[config.mk]
export PLATFORM = asap7
export DESIGN_NAME = serial_adder_ctrl
export DESIGN_NICKNAME = d
export VERILOG_FILES = /design/src/rtl/serial_adder_ctrl_pkg.sv /design/src/rtl/serial_adder_ctrl_half_adder_cell.sv /design/src/rtl/serial_adder_ctrl.sv
export VERILOG_INCLUDE_DIRS = /design/src /design/src/rtl
export SDC_FILE = /design/constraint.sdc
export NUM_CORES = 1
export LEC_CHECK = 0
export BUFFER_PORTS_ARGS = -buffer_cell BUFx2_ASAP7_75t_R
export CAP_MARGIN = 20
export CORE_MARGIN = 1
export CORE_UTILIZATION = 60
export CORNER = BC
export DETAILED_ROUTE_END_ITERATION = 8
export HOLD_SLACK_MARGIN = 8.0
export PLACE_DENSITY_LB_ADDON = 0.12
export SETUP_SLACK_MARGIN = 5.0
export SYNTH_ARGS = -nofsm -noshare
export SYNTH_HDL_FRONTEND = slang
export SYNTH_SLANG_ARGS = --single-unit
[constraint.sdc]
# times in ps, capacitances in fF
create_clock -name clk -period 510 [get_ports clk]
set_input_delay 51 -clock clk [delete_from_list [all_inputs] [get_ports clk]]
set_output_delay 51 -clock clk [all_outputs]
set_load 5 [all_outputs]
[src/rtl/serial_adder_defs.vh]
// Shared state encodings for the serial adder controller.
// Included by serial_adder_ctrl_pkg so the FSM enum and any other user agree
// on one set of codes.
`ifndef SERIAL_ADDER_DEFS_VH
`define SERIAL_ADDER_DEFS_VH

`define SA_ST_IDLE 2'd0
`define SA_ST_P1   2'd1
`define SA_ST_P2   2'd2
`define SA_ST_DONE 2'd3

`endif

[src/rtl/serial_adder_ctrl_pkg.sv]
// serial_adder_ctrl_pkg
// Types shared by the serial adder controller: the FSM state enum, built from
// the encodings in serial_adder_defs.vh.
package serial_adder_ctrl_pkg;

`include "serial_adder_defs.vh"

  typedef enum logic [1:0] {
    ST_IDLE = `SA_ST_IDLE,
    ST_P1   = `SA_ST_P1,
    ST_P2   = `SA_ST_P2,
    ST_DONE = `SA_ST_DONE
  } state_t;

endpackage

[src/rtl/serial_adder_ctrl_half_adder_cell.sv]
// half_adder_cell
// Single-bit half adder, shared by both passes of every bit in the serial
// adder.
//   x, y : operand bits
//   s    : x ^ y
//   c    : x & y
module half_adder_cell (
  input  logic x,
  input  logic y,
  output logic s,
  output logic c
);

  assign s = x ^ y;
  assign c = x & y;

endmodule

[src/rtl/serial_adder_ctrl.sv]
// serial_adder_ctrl
// Bit-serial unsigned adder, LSB first. Each bit takes two passes through one
// shared half adder: P1 forms propagate/generate from the operand bits, P2
// folds in the running carry and writes the sum bit.
//
// Ports:
//   clk, rst_n : clock, asynchronous active-low reset
//   start      : begin an addition (accepted only in IDLE)
//   a, b       : WIDTH-bit unsigned operands, latched on accept
//   busy       : high in every state except IDLE
//   done       : one-cycle pulse, sum/cout (and ovf) valid
//   sum, cout  : registered result and carry out of the MSB
//   ovf        : signed overflow, present only with SERIAL_ADDER_OVF_EN
//
// Build option: define SERIAL_ADDER_OVF_EN to add the ovf output.
//
// state   | meaning
// IDLE    | waiting for start
// P1      | half adder on a[i], b[i] -> p, g1
// P2      | half adder on p, carry -> sum[i]; carry = g1 | g2
// DONE    | done pulse, then back to IDLE
module serial_adder_ctrl
  import serial_adder_ctrl_pkg::*;
#(
  parameter int WIDTH = 8
) (
  input  logic             clk,
  input  logic             rst_n,
  input  logic             start,
  input  logic [WIDTH-1:0] a,
  input  logic [WIDTH-1:0] b,
  output logic             busy,
  output logic             done,
`ifdef SERIAL_ADDER_OVF_EN
  output logic             ovf,
`endif
  output logic [WIDTH-1:0] sum,
  output logic             cout
);

  localparam int IW = (WIDTH > 1) ? $clog2(WIDTH) : 1;
  localparam logic [IW-1:0] LAST_IDX = IW'(WIDTH - 1);

  state_t           state;
  logic [WIDTH-1:0] a_q;
  logic [WIDTH-1:0] b_q;
  logic [IW-1:0]    idx;
  logic             carry;
  logic             p_q;
  logic             g1_q;

  logic ha_x;
  logic ha_y;
  logic ha_s;
  logic ha_c;
  logic carry_nxt;

  // P2 reuses the cell on (p, carry); every other state presents the
  // current operand bits, which is what P1 consumes.
  always_comb begin
    ha_x = a_q[idx];
    ha_y = b_q[idx];
    if (state == ST_P2) begin
      ha_x = p_q;
      ha_y = carry;
    end
  end

  assign carry_nxt = g1_q | ha_c;

  half_adder_cell u_ha (
    .x (ha_x),
    .y (ha_y),
    .s (ha_s),
    .c (ha_c)
  );

  always_ff @(posedge clk or negedge rst_n) begin
    if (!rst_n) begin
      state <= ST_IDLE;
      busy  <= 1'b0;
      done  <= 1'b0;
      sum   <= '0;
      cout  <= 1'b0;
      carry <= 1'b0;
      idx   <= '0;
      a_q   <= '0;
      b_q   <= '0;
      p_q   <= 1'b0;
      g1_q  <= 1'b0;
`ifdef SERIAL_ADDER_OVF_EN
      ovf   <= 1'b0;
`endif
    end else begin
      done <= 1'b0;
      case (state)
        ST_IDLE: begin
          if (start) begin
            a_q   <= a;
            b_q   <= b;
            carry <= 1'b0;
            idx   <= '0;
            busy  <= 1'b1;
            state <= ST_P1;
          end
        end
        ST_P1: begin
          p_q   <= ha_s;
          g1_q  <= ha_c;
          state <= ST_P2;
        end
        ST_P2: begin
          sum[idx] <= ha_s;
          carry    <= carry_nxt;
          if (idx == LAST_IDX) begin
            // Results are registered on the way into DONE so they are
            // already valid while done is high.
            cout  <= carry_nxt;
`ifdef SERIAL_ADDER_OVF_EN
            // carry still holds the carry into the MSB here
            ovf   <= carry ^ carry_nxt;
`endif
            done  <= 1'b1;
            state <= ST_DONE;
          end else begin
            idx   <= idx + 1'b1;
            state <= ST_P1;
          end
        end
        ST_DONE: begin
          busy  <= 1'b0;
          state <= ST_IDLE;
        end
        default: begin
          busy  <= 1'b0;
          state <= ST_IDLE;
        end
      endcase
    end
  end

endmodule

==> run metrics, run 1 <==
status=finished, final reports clean; Startpoint Class=flop; RSZ-0062 raised after global routing=no; WL M2=roughly 150 um; Power, Total=approximately 540 uW; Comb power frac=50.7%; Reg area=13.3 um^2; Final period util=49.6%; vias in the first global route=around 1,600; hold_buf cts=0; clock group share of total power=under 10%; Clock Pin Slew Worst Setup and Hold Paths=21 ps; CTS tree=built; MaxCap Viol Count=0; Critical Path Fanout Max=15; switching part of the total=~41%; mean post-synth cell area=roughly 0.14 um^2; Clock Latency Late Sink=between 30 and 40 ps; die height=around 8.6 um; Post-Place Cells=283; worst-margin pin slew=219 ps; Nets=around 260; Flop pwr share=40.8%; first-pass GRT wire length=about 700 um; final WL=between 400 and 500 um; crit path kind=reg2reg; IO Port Bufs=29; DIE AREA=73.8 um^2; grt ovf=0; Peak VDD IR=approximately 3.3 mV; Crit path required time=between 500 and 600 ps; Layout Skew=~3.0 ps; fmax=roughly 4000 MHz; Critical Path AT=between 200 and 300 ps; Post-CTS Setup Inserts=0; M4 wire length=approximately 40 um; Iter 0 DRT Violations=55; Post-Synthesis Cells=~180; fraction of registers with async set/reset=100%; Multi-input gate area=10.8 um^2; setup TNS=0 ps; PD cells=roughly 18,000 nW/um^2; Avg WL per Cell=1.47 um; fin. max-slew vios=0; Die X=~8.6 um; count of cell types in the netlist=30; site row count=24; ANT cells=0; Final Setup Violations=0; crit end category=flop; Max Root-Sink Buffers=2; max_slew headroom=about a third; fillcell total=between 200 and 250; pin count of the biggest net entering global routing=36; Slowest cell on crit path=DFFASRHQNx1; P_int=approximately 320 uW; P_leak=0.0134 uW; CTS resizes=0; area grow syn2layout=17.8%; Via density=roughly 5.9; Synth warnings=1; Synth Register Bits=35; crit path cell chain=INVx2 > OA211x2 > OR5x1 > AND3x2 > XNOR2x1 > OA21x2; post-DP HPWL=between 300 and 400 um; dominant synthesized flop cell=DFFASRHQNx1; CTS buffer count=5; Root Driver=BUFx2; Detail Route Antenna Nets=0; All-Layer GR Usage=approximately 7.6%; clk sinks=35; Psw=approximately 220 uW; Hold Path Class=in2reg; Reg2Reg Setup Slack=~260 ps; Routability Congestion=0.492; M3 routed WL=~220 um; largest stage delay on the critical path=80 ps; final hold vios=0; Remaining DRCs=0; Period minus WS final=between 200 and 300 ps; mapped cell area=~26 um^2; Initial Util=just over 60%; TritonRoute pass-1 iters=4; Clock H-tree levels=2; Finished Layout Cells=289; Core ar.=~42 um^2; layout cell share with drive strength beyond 1=a little over a quarter; num ports=30; Vias=about 1,700; sequential area share after synthesis=50.9%
[cells in the final DEF (no fill, tap or decap), types with 2 or more instances in the layout]
cell type / instances
AND2x2: 9
AND3x1: 7
AND4x1: 2
AO21x1: 20
AO21x2: 4
AO32x1: 2
AOI21x1: 2
BUFx2: 35
DFFASRHQNx1: 35
INVx1: 21
INVx2: 3
NAND2x1: 12
NOR2x1: 23
OA211x2: 2
OA21x2: 7
OAI21x1: 2
OR3x1: 8
OR5x1: 2
TIEHIx1: 35
[Yosys cell counts, types with 2 or more instances]
| cell type | instances | area share (%) |
|---|---|---|
| AND2x2 | 9 | 3.0 |
| AND3x1 | 7 | 2.4 |
| AND4x1 | 2 | 0.78 |
| AO21x1 | 20 | 6.7 |
| AO21x2 | 4 | 1.6 |
| AO32x1 | 2 | 0.90 |
| AOI21x1 | 2 | 0.90 |
| BUFx2 | 7 | 2.0 |
| BUFx6f | 2 | 1.1 |
| DFFASRHQNx1 | 35 | 51 |
| INVx1 | 21 | 3.5 |
| INVx2 | 3 | 0.67 |
| NAND2x1 | 12 | 4.0 |
| NOR2x1 | 23 | 7.7 |
| OA211x2 | 2 | 0.90 |
| OA21x2 | 7 | 2.7 |
| OAI21x1 | 2 | 0.90 |
| OR3x1 | 8 | 2.7 |
| OR5x1 | 2 | 0.90 |
[per-layer routing]
metal / track usage (%) / up-vias / share of wire, %
M7: 0 / - / 0
M6: 0 / 0 / 0
M5: 2.76 / 0 / 3.3
M4: 3.84 / 16 / 9.4
M3: 15.7 / 91 / 51
M2: 14.7 / 910 / 36
M1: - / 674 / -
[cell type report]
type | count | share of cell area [%]
Sequential cell | 35 | 43.2
Timing Repair Buffer | 29 | 6.89
Tap cell | 48 | 4.56
Clock buffer | 6 | 1.43
Inverter | 24 | 3.56
Multi-Input combinational cell | 112 | 35.3
Tie cell | 35 | 4.99
[critical path: cells and delay by family (launching register included)]
kind            cells  cell delay [ps]
simple gates        2               56
flops               1               80
buf+inv             1               23
xor+xnor            1               21
compound gates      2               58
[final timing paths]
check / start / to / depth (start not counted)
min in group asynchronous: rst_n / state[1]$_DFFE_PN0P_ / 1
max: idx[0]$_DFFE_PN0P_ / sum[6]$_DFFE_PN0P_ / 6
min: b[1] / b_q[1]$_DFFE_PN0P_ / 2
max in group asynchronous: rst_n / a_q[6]$_DFFE_PN0P_ / 1
min reg2reg: cout$_DFFE_PN0P_ / cout$_DFFE_PN0P_ / 1
max reg2reg: idx[0]$_DFFE_PN0P_ / sum[6]$_DFFE_PN0P_ / 6
[kinds of logic (layout without fill, tap and decap cells)]
group	Yosys count	in the layout	synth area share, %
AND/OR/NAND/NOR	67	67	23.2
AO/OA/AOI/OAI	43	43	17.1
flip-flops	35	35	50.9
buffers and inverters	33	59	7.27
XOR/XNOR	2	2	1.29
other	1	35	0.168
[power by group through the flow]
| stage | clock [uW] | sequential [uW] | combinational, uW |
|---|---|---|---|
| CTS | 46.6 | 219 | 273 |
| finish | 46.1 | 219 | 273 |
| global route | 49.3 | 223 | 284 |
| floorplan | 0 | 203 | 258 |
| detailed placement | 0 | 222 | 272 |
| global placement | 0 | 221 | 269 |
[sequential cells by signal, indices dropped and copies added (netlist names)]
| name | flops |
|---|---|
| a_q | 8 |
| carry | 1 |
| done | 1 |
| p_q | 1 |
| busy | 1 |
| idx | 3 |
| b_q | 8 |
| sum | 8 |
| g1_q | 1 |
| cout | 1 |
| state | 2 |
[through the flow]
stage | hold slack, ps | setup slack, ps | instance area [um^2] | util [%]
2_1_floorplan | 34.1 | 303 | 27.5 | -
4_1_cts | 23.9 | 260 | 30.7 | 72.5
3_3_place_gp | 38.3 | 268 | 30.3 | 71.5
3_5_place_dp | 39.3 | 263 | 30.3 | 71.5
5_1_grt | 21.6 | 250 | 30.7 | 72.5
6_report | 24.3 | 257 | 30.7 | 72.5
(Power assumes the default switching activity.)
==> inputs of run 2 (changes only) <==
--- a/config.mk
+++ b/config.mk
@@ -9,7 +9,7 @@
 export BUFFER_PORTS_ARGS = -buffer_cell BUFx2_ASAP7_75t_R
 export CAP_MARGIN = 20
 export CORE_MARGIN = 1
-export CORE_UTILIZATION = 60
+export CORE_UTILIZATION = 57
 export CORNER = BC
 export DETAILED_ROUTE_END_ITERATION = 8
 export HOLD_SLACK_MARGIN = 8.0
==> constraint.sdc (replaced) <==
# times in ps, capacitances in fF
create_clock -name clk -period 250 [get_ports clk]
set_input_delay 25 -clock clk [delete_from_list [all_inputs] [get_ports clk]]
set_output_delay 25 -clock clk [all_outputs]
set_load 5 [all_outputs]
==> run 2 against run 1 <==
Compared with the run above:
- sequential share of layout area decreased by 3.2 points
- worst setup slack got worse by 230 ps
- clock skew increased by 0.11 ps
- wire length increased by 0.71%
- combinational power increased by 120%
- die area increased by 4.0%
- first-iteration DRC count increased by 5.5%
- sequential power increased by 92%
- critical path type unchanged
- critical endpoint unchanged
- largest cell class unchanged
==> run metrics, run 2 (synthesized netlist as in run 1, its figures left out) <==
site row count=24 (unchanged); Routability Congestion=0.510 (was 0.492); Iter 0 DRT Violations=58 (was 55); Vias=1,757 (was 1,691); setup ws final=29.8 ps (was 257 ps); Core ar.=43.4 um^2 (was 42.3 um^2); Remaining DRCs=0 (unchanged); MaxCap Viol Count=0 (unchanged); first-pass GRT wire length=722 um (was 715 um); hold_buf cts=18 (was 0); All-Layer GR Usage=7.32% (was 7.58%); hold path cells=3 (was 2); layout cell share with drive strength beyond 1=35.1% (was 27.0%); status=finished, final reports clean (unchanged); Crit path required time=275 ps (was 533 ps); most common cell after layout, fill and taps aside=BUFx2; Period minus WS final=220 ps (was 253 ps); IO Port Bufs=29 (unchanged); grt ovf=0 (unchanged); Detail Route Antenna Nets=0 (unchanged); Peak VDD IR=6.35 mV (was 3.34 mV); Avg WL per Cell=1.34 um (was 1.47 um); CTS resizes=0 (unchanged); RSZ-0062 raised after global routing=no (unchanged); Initial Util=60.0% (was 61.5%); M3 Use GR=14.2% (was 15.7%); P_leak=0.0152 uW (was 0.0134 uW); Critical Path Fanout Max=11 (was 15); PD cells=34,700 nW/um^2 (was 17,500 nW/um^2); Reg2Reg Setup Slack=30 ps (was 257 ps); ANT cells=0 (unchanged); Clock Latency Late Sink=38 ps (was 37 ps); GR peak layer=M2 (was M3); Final period util=88.1% (was 49.6%); Critical Path AT=245 ps (was 276 ps); Root Driver=BUFx2 (unchanged); Reg2Reg Depth=7 (was 6); TritonRoute pass-1 iters=4 (unchanged); num ports=30 (unchanged); Worst Hold Launch=a[7] (was b[1]); area grow syn2layout=27.3% (was 17.8%); clk sinks=35 (unchanged); GRT M2 Usage=16.0% (was 14.7%); DIE AREA=76.7 um^2 (was 73.8 um^2); Nets=289 (was 261); Startpoint Class=flop (unchanged); most frequent cells in the layout=58 x BUFx2, 35 x DFFASRHQNx1, 35 x TIEHIx1 (was 35 x DFFASRHQNx1, 35 x TIEHIx1, 35 x BUFx2); CTS buffer count=5 (unchanged); Final Setup Violations=0 (unchanged); M4 usage=3.65% (was 3.84%); crit end category=flop (unchanged); Max Root-Sink Buffers=2 (unchanged); final WL=428 um (was 425 um); crit path kind=reg2reg (unchanged); fin. max-slew vios=0 (unchanged); CTS tree=built (unchanged); Clock H-tree levels=2 (unchanged); FF-to-FF Start=idx[0]$_DFFE_PN0P_ (unchanged); Layout Skew=3.07 ps (was 2.96 ps); setup TNS=0 ps (unchanged); die height=8.76 um (was 8.59 um); Clock Pin Slew Worst Setup and Hold Paths=23 ps (was 21 ps); pin count of the biggest net entering global routing=36 (unchanged); Hold Path Class=in2reg (unchanged); fmax=4540 MHz (was 3950 MHz); worst hold path endpoint=a_q[7]$_DFFE_PN0P_ (was b_q[1]$_DFFE_PN0P_); worst-margin pin slew=116 ps (was 219 ps); Top Registers=a_q x8, b_q x8, sum x8 (unchanged); pre-CTS setup slack=34.6 ps (was 263 ps); post-DP HPWL=314 um (was 333 um); max_slew headroom=63.8% (was 31.7%); final hold vios=0 (unchanged); Via density=5.51 (was 5.85); Die X=8.76 um (was 8.59 um); reg2reg end=sum[6]$_DFFE_PN0P_ (unchanged); Post-CTS Setup Inserts=0 (unchanged); vias in the first global route=1,657 (was 1,634)
## run 2: changes by cell type in the layout (fill, tap and decap cells not counted), sizes merged
cell / before / now
BUF: 35 / 65
## run 2: worst max-delay path by stage
stage / cells past startpoint / to / from / slack [ps]
3_3_place_gp: 7 / sum[5]$_DFFE_PN0P_ / idx[0]$_DFFE_PN0P_ / 38
5_1_grt: 7 / sum[6]$_DFFE_PN0P_ / idx[0]$_DFFE_PN0P_ / 26
6_report: 7 / sum[6]$_DFFE_PN0P_ / idx[0]$_DFFE_PN0P_ / 30
2_1_floorplan: 6 / sum[5]$_DFFE_PN0P_ / idx[0]$_DFFE_PN0P_ / 43
4_1_cts: 7 / sum[6]$_DFFE_PN0P_ / idx[0]$_DFFE_PN0P_ / 31
3_5_place_dp: 7 / sum[6]$_DFFE_PN0P_ / idx[0]$_DFFE_PN0P_ / 35
## run 2: layout make-up
class	instances	area [um^2]
Tap cell	48	1.40
Sequential cell	35	13.3
Clock buffer	8	0.787
Inverter	24	1.09
Fill cell	238	10.2
Timing Repair Buffer	57	4.23
Multi-Input combinational cell	112	10.8
Tie cell	35	1.53
## run 2: critical path: stages, from the launching register on
cell and delay (ps):
DFFASRHQNx1 57, BUFx3 28, OR3x1 23, INVx1 6, OR5x1 20, AND3x2 25
XNOR2x1 24, OA21x2 23
## run 2: layer usage
layer / vias up / wire length (um)
M1: 731 / -
M6: 0 / 0
M3: 88 / 214
M7: - / 0
M2: 923 / 155
M5: 0 / 13
M4: 15 / 45
## run 2: through the flow
step / cells / power, uW / hold WS, ps / instance area [um^2] / util [%]
after detailed placement: 288 / 1020 / 39.3 / 30.7 / 70.7
after global routing: 319 / 1190 / 8.18 / 33.2 / 76.4
after global placement: 288 / 1010 / 38.4 / 30.7 / 70.7
final: 319 / 1150 / 9.27 / 33.2 / 76.4
after CTS: 314 / 1150 / 9.23 / 32.8 / 75.6
after floorplan: 215 / 940 / 8.10 / 27.5 / -
## run 2: where the power goes
part           total [uW]  switching (uW)  internal [uW]
sequential            421            83.0            338
clock                 135            66.9           67.8
combinational         596             306            290
==> inputs of run 3 (changes only) <==
--- a/config.mk
+++ b/config.mk
@@ -9,8 +9,9 @@
 export BUFFER_PORTS_ARGS = -buffer_cell BUFx2_ASAP7_75t_R
 export CAP_MARGIN = 20
 export CORE_MARGIN = 1
-export CORE_UTILIZATION = 57
+export CORE_UTILIZATION = 59
 export CORNER = BC
+export CTS_BUF_LIST = BUFx8_ASAP7_75t_R
 export DETAILED_ROUTE_END_ITERATION = 8
 export HOLD_SLACK_MARGIN = 8.0
 export PLACE_DENSITY_LB_ADDON = 0.12
==> run 3 against run 2 <==
Compared with the run above:
- hold slack lost 1.1 ps
- wire length is 0.47% lower
- worst setup slack worse by 9.3 ps
- critical path type unchanged
==> run metrics, run 3 (synthesized netlist as in run 1, its figures left out) <==
Final period util=91.8% (was 88.1%); setup TNS=0 ps (unchanged); layout cell share with drive strength beyond 1=33.1% (was 35.1%); worst-margin pin slew=113 ps (was 116 ps); die height=8.65 um (was 8.76 um); All-Layer GR Usage=7.46% (was 7.32%); IO Port Bufs=29 (unchanged); P_leak=0.0153 uW (was 0.0152 uW); largest stage delay on the critical path=62 ps (was 57 ps); FF-to-FF Start=idx[0]$_DFFE_PN0P_ (unchanged); Final Setup Violations=0 (unchanged); most frequent cells in the layout=44 x BUFx2, 35 x DFFASRHQNx1, 35 x TIEHIx1 (was 58 x BUFx2, 35 x DFFASRHQNx1, 35 x TIEHIx1); fmax=4360 MHz (was 4540 MHz); Layout Skew=1.97 ps (was 3.07 ps); CTS resizes=0 (unchanged); Clock Latency Late Sink=36 ps (was 38 ps); PD cells=36,500 nW/um^2 (was 34,700 nW/um^2); RSZ-0062 raised after global routing=no (unchanged); Reg2Reg Depth=6 (was 7); final hold vios=0 (unchanged); Core ar.=42.7 um^2 (was 43.4 um^2); Reg2Reg Setup Slack=20 ps (was 30 ps); status=finished, final reports clean (unchanged); Max Root-Sink Buffers=2 (unchanged); vias in the first global route=1,635 (was 1,657); first-pass GRT wire length=732 um (was 722 um); M3 routed WL=211 um (was 214 um); Die X=8.65 um (was 8.76 um); Startpoint Class=flop (unchanged); DIE AREA=74.7 um^2 (was 76.7 um^2); Crit path required time=272 ps (was 275 ps); crit path kind=reg2reg (unchanged); Slowest cell on crit path=DFFASRHQNx1 (unchanged); Nets=282 (was 289); Period minus WS final=230 ps (was 220 ps); Avg WL per Cell=1.37 um (was 1.34 um); Via density=5.81 (was 5.51); Initial Util=61.0% (was 60.0%); post-DP HPWL=315 um (was 314 um); Clock Pin Slew Worst Setup and Hold Paths=11 ps (was 23 ps); reg2reg end=sum[5]$_DFFE_PN0P_ (was sum[6]$_DFFE_PN0P_); hold_ws=8.12 ps (was 9.27 ps); Placed Area=30.8 um^2 (was 30.7 um^2); Peak VDD IR=7.31 mV (was 6.35 mV); site row count=24 (unchanged); MaxCap Viol Count=0 (unchanged); ANT cells=0 (unchanged); area grow syn2layout=26.6% (was 27.3%); crit path cell chain=INVx2 > OA211x2 > OR5x1 > AND3x2 > XNOR2x1 > OA21x2 (was BUFx3 > OR3x1 > INVx1 > OR5x1 > AND3x2 > XNOR2x1 > OA21x2); WL M2=159 um (was 155 um); Routability Congestion=0.500 (was 0.510); Critical Path Fanout Max=9 (was 11); grt ovf=0 (unchanged); max_slew headroom=64.6% (was 63.8%); Vias=1,806 (was 1,757); num ports=30 (unchanged); pin count of the biggest net entering global routing=36 (unchanged); CTS tree=built (unchanged); delay-heaviest family, CP=flip-flops (was simple AND/OR/NAND/NOR gates); final WL=426 um (was 428 um); Hold Path Class=in2async (was in2reg); Clock H-tree levels=2 (unchanged); M4 wire length=42 um (was 45 um); crit end category=flop (unchanged); Iter 0 DRT Violations=23 (was 58); Final Cell Area=33.0 um^2 (was 33.2 um^2); most common cell after layout, fill and taps aside=BUFx2 (unchanged); Remaining DRCs=0 (unchanged); Worst Path Buf+Inv=1 (was 2); Root Driver=BUFx8 (was BUFx2); clk sinks=35 (unchanged); CTS buffer count=5 (unchanged); Detail Route Antenna Nets=0 (unchanged); Top Registers=a_q x8, b_q x8, sum x8 (unchanged); fin. max-slew vios=0 (unchanged); TritonRoute pass-1 iters=2 (was 4); Critical Path AT=251 ps (was 245 ps)
-- run 3: power breakdown --
| group | internal (uW) | switching, uW | total, uW |
|---|---|---|---|
| Combinational | 290 | 307 | 597 |
| Clock | 110 | 69.6 | 179 |
| Sequential | 341 | 85.8 | 426 |
| Total | 740 | 462 | 1200 |
-- run 3: worst max path at each step --
stage                     slack (ps)            endpoint               start  cells past startpoint
final                             20  sum[5]$_DFFE_PN0P_  idx[0]$_DFFE_PN0P_                      6
after global routing              14  sum[5]$_DFFE_PN0P_  idx[0]$_DFFE_PN0P_                      6
after CTS                         21  sum[5]$_DFFE_PN0P_  idx[0]$_DFFE_PN0P_                      6
after detailed placement          23  sum[5]$_DFFE_PN0P_  idx[0]$_DFFE_PN0P_                      6
after global placement            26  sum[5]$_DFFE_PN0P_  idx[0]$_DFFE_PN0P_                      6
after floorplan                   43  sum[5]$_DFFE_PN0P_  idx[0]$_DFFE_PN0P_                      6
-- run 3: worst register-to-register path, stage delays in order, from the launching register on --
cell	delay [ps]
DFFASRHQNx1	62
INVx2	19
OA211x2	33
OR5x1	36
AND3x2	19
XNOR2x1	22
OA21x2	25
-- run 3: timing repair --
item                      in CTS  in global routing
hold endpoints to repair      15                  0
setup buffers                  0                  0
hold buffers                  15                  0
-- run 3: cell type report --
class	count	area [um^2]
Sequential cell	35	13.3
Fill cell	211	9.71
Clock inverter	1	0.0583
Tap cell	48	1.40
Tie cell	35	1.53
Inverter	24	1.09
Multi-Input combinational cell	112	10.8
Timing Repair Buffer	50	3.73
Clock buffer	6	1.05
-- run 3: per-layer routing --
metal / vias up / GRT usage [%] / share of wire [%]
M1: 716 / - / -
M6: 0 / 0 / 0
M5: 0 / 2.62 / 3.1
M7: - / 0 / 0
M4: 15 / 3.16 / 9.9
M3: 97 / 14.8 / 50
M2: 978 / 15.9 / 37
-- run 3: stage by stage --
| stage | power (uW) | std cells | setup slack [ps] | utilization [%] |
|---|---|---|---|---|
| after global placement | 1010 | 289 | 26.1 | 72.1 |
| after CTS | 1200 | 311 | 21.5 | 77.3 |
| final | 1200 | 311 | 20.4 | 77.3 |
| after detailed placement | 1020 | 289 | 23.0 | 72.1 |
| after global routing | 1240 | 311 | 14.2 | 77.3 |
| after floorplan | 940 | 215 | 43.4 | - |
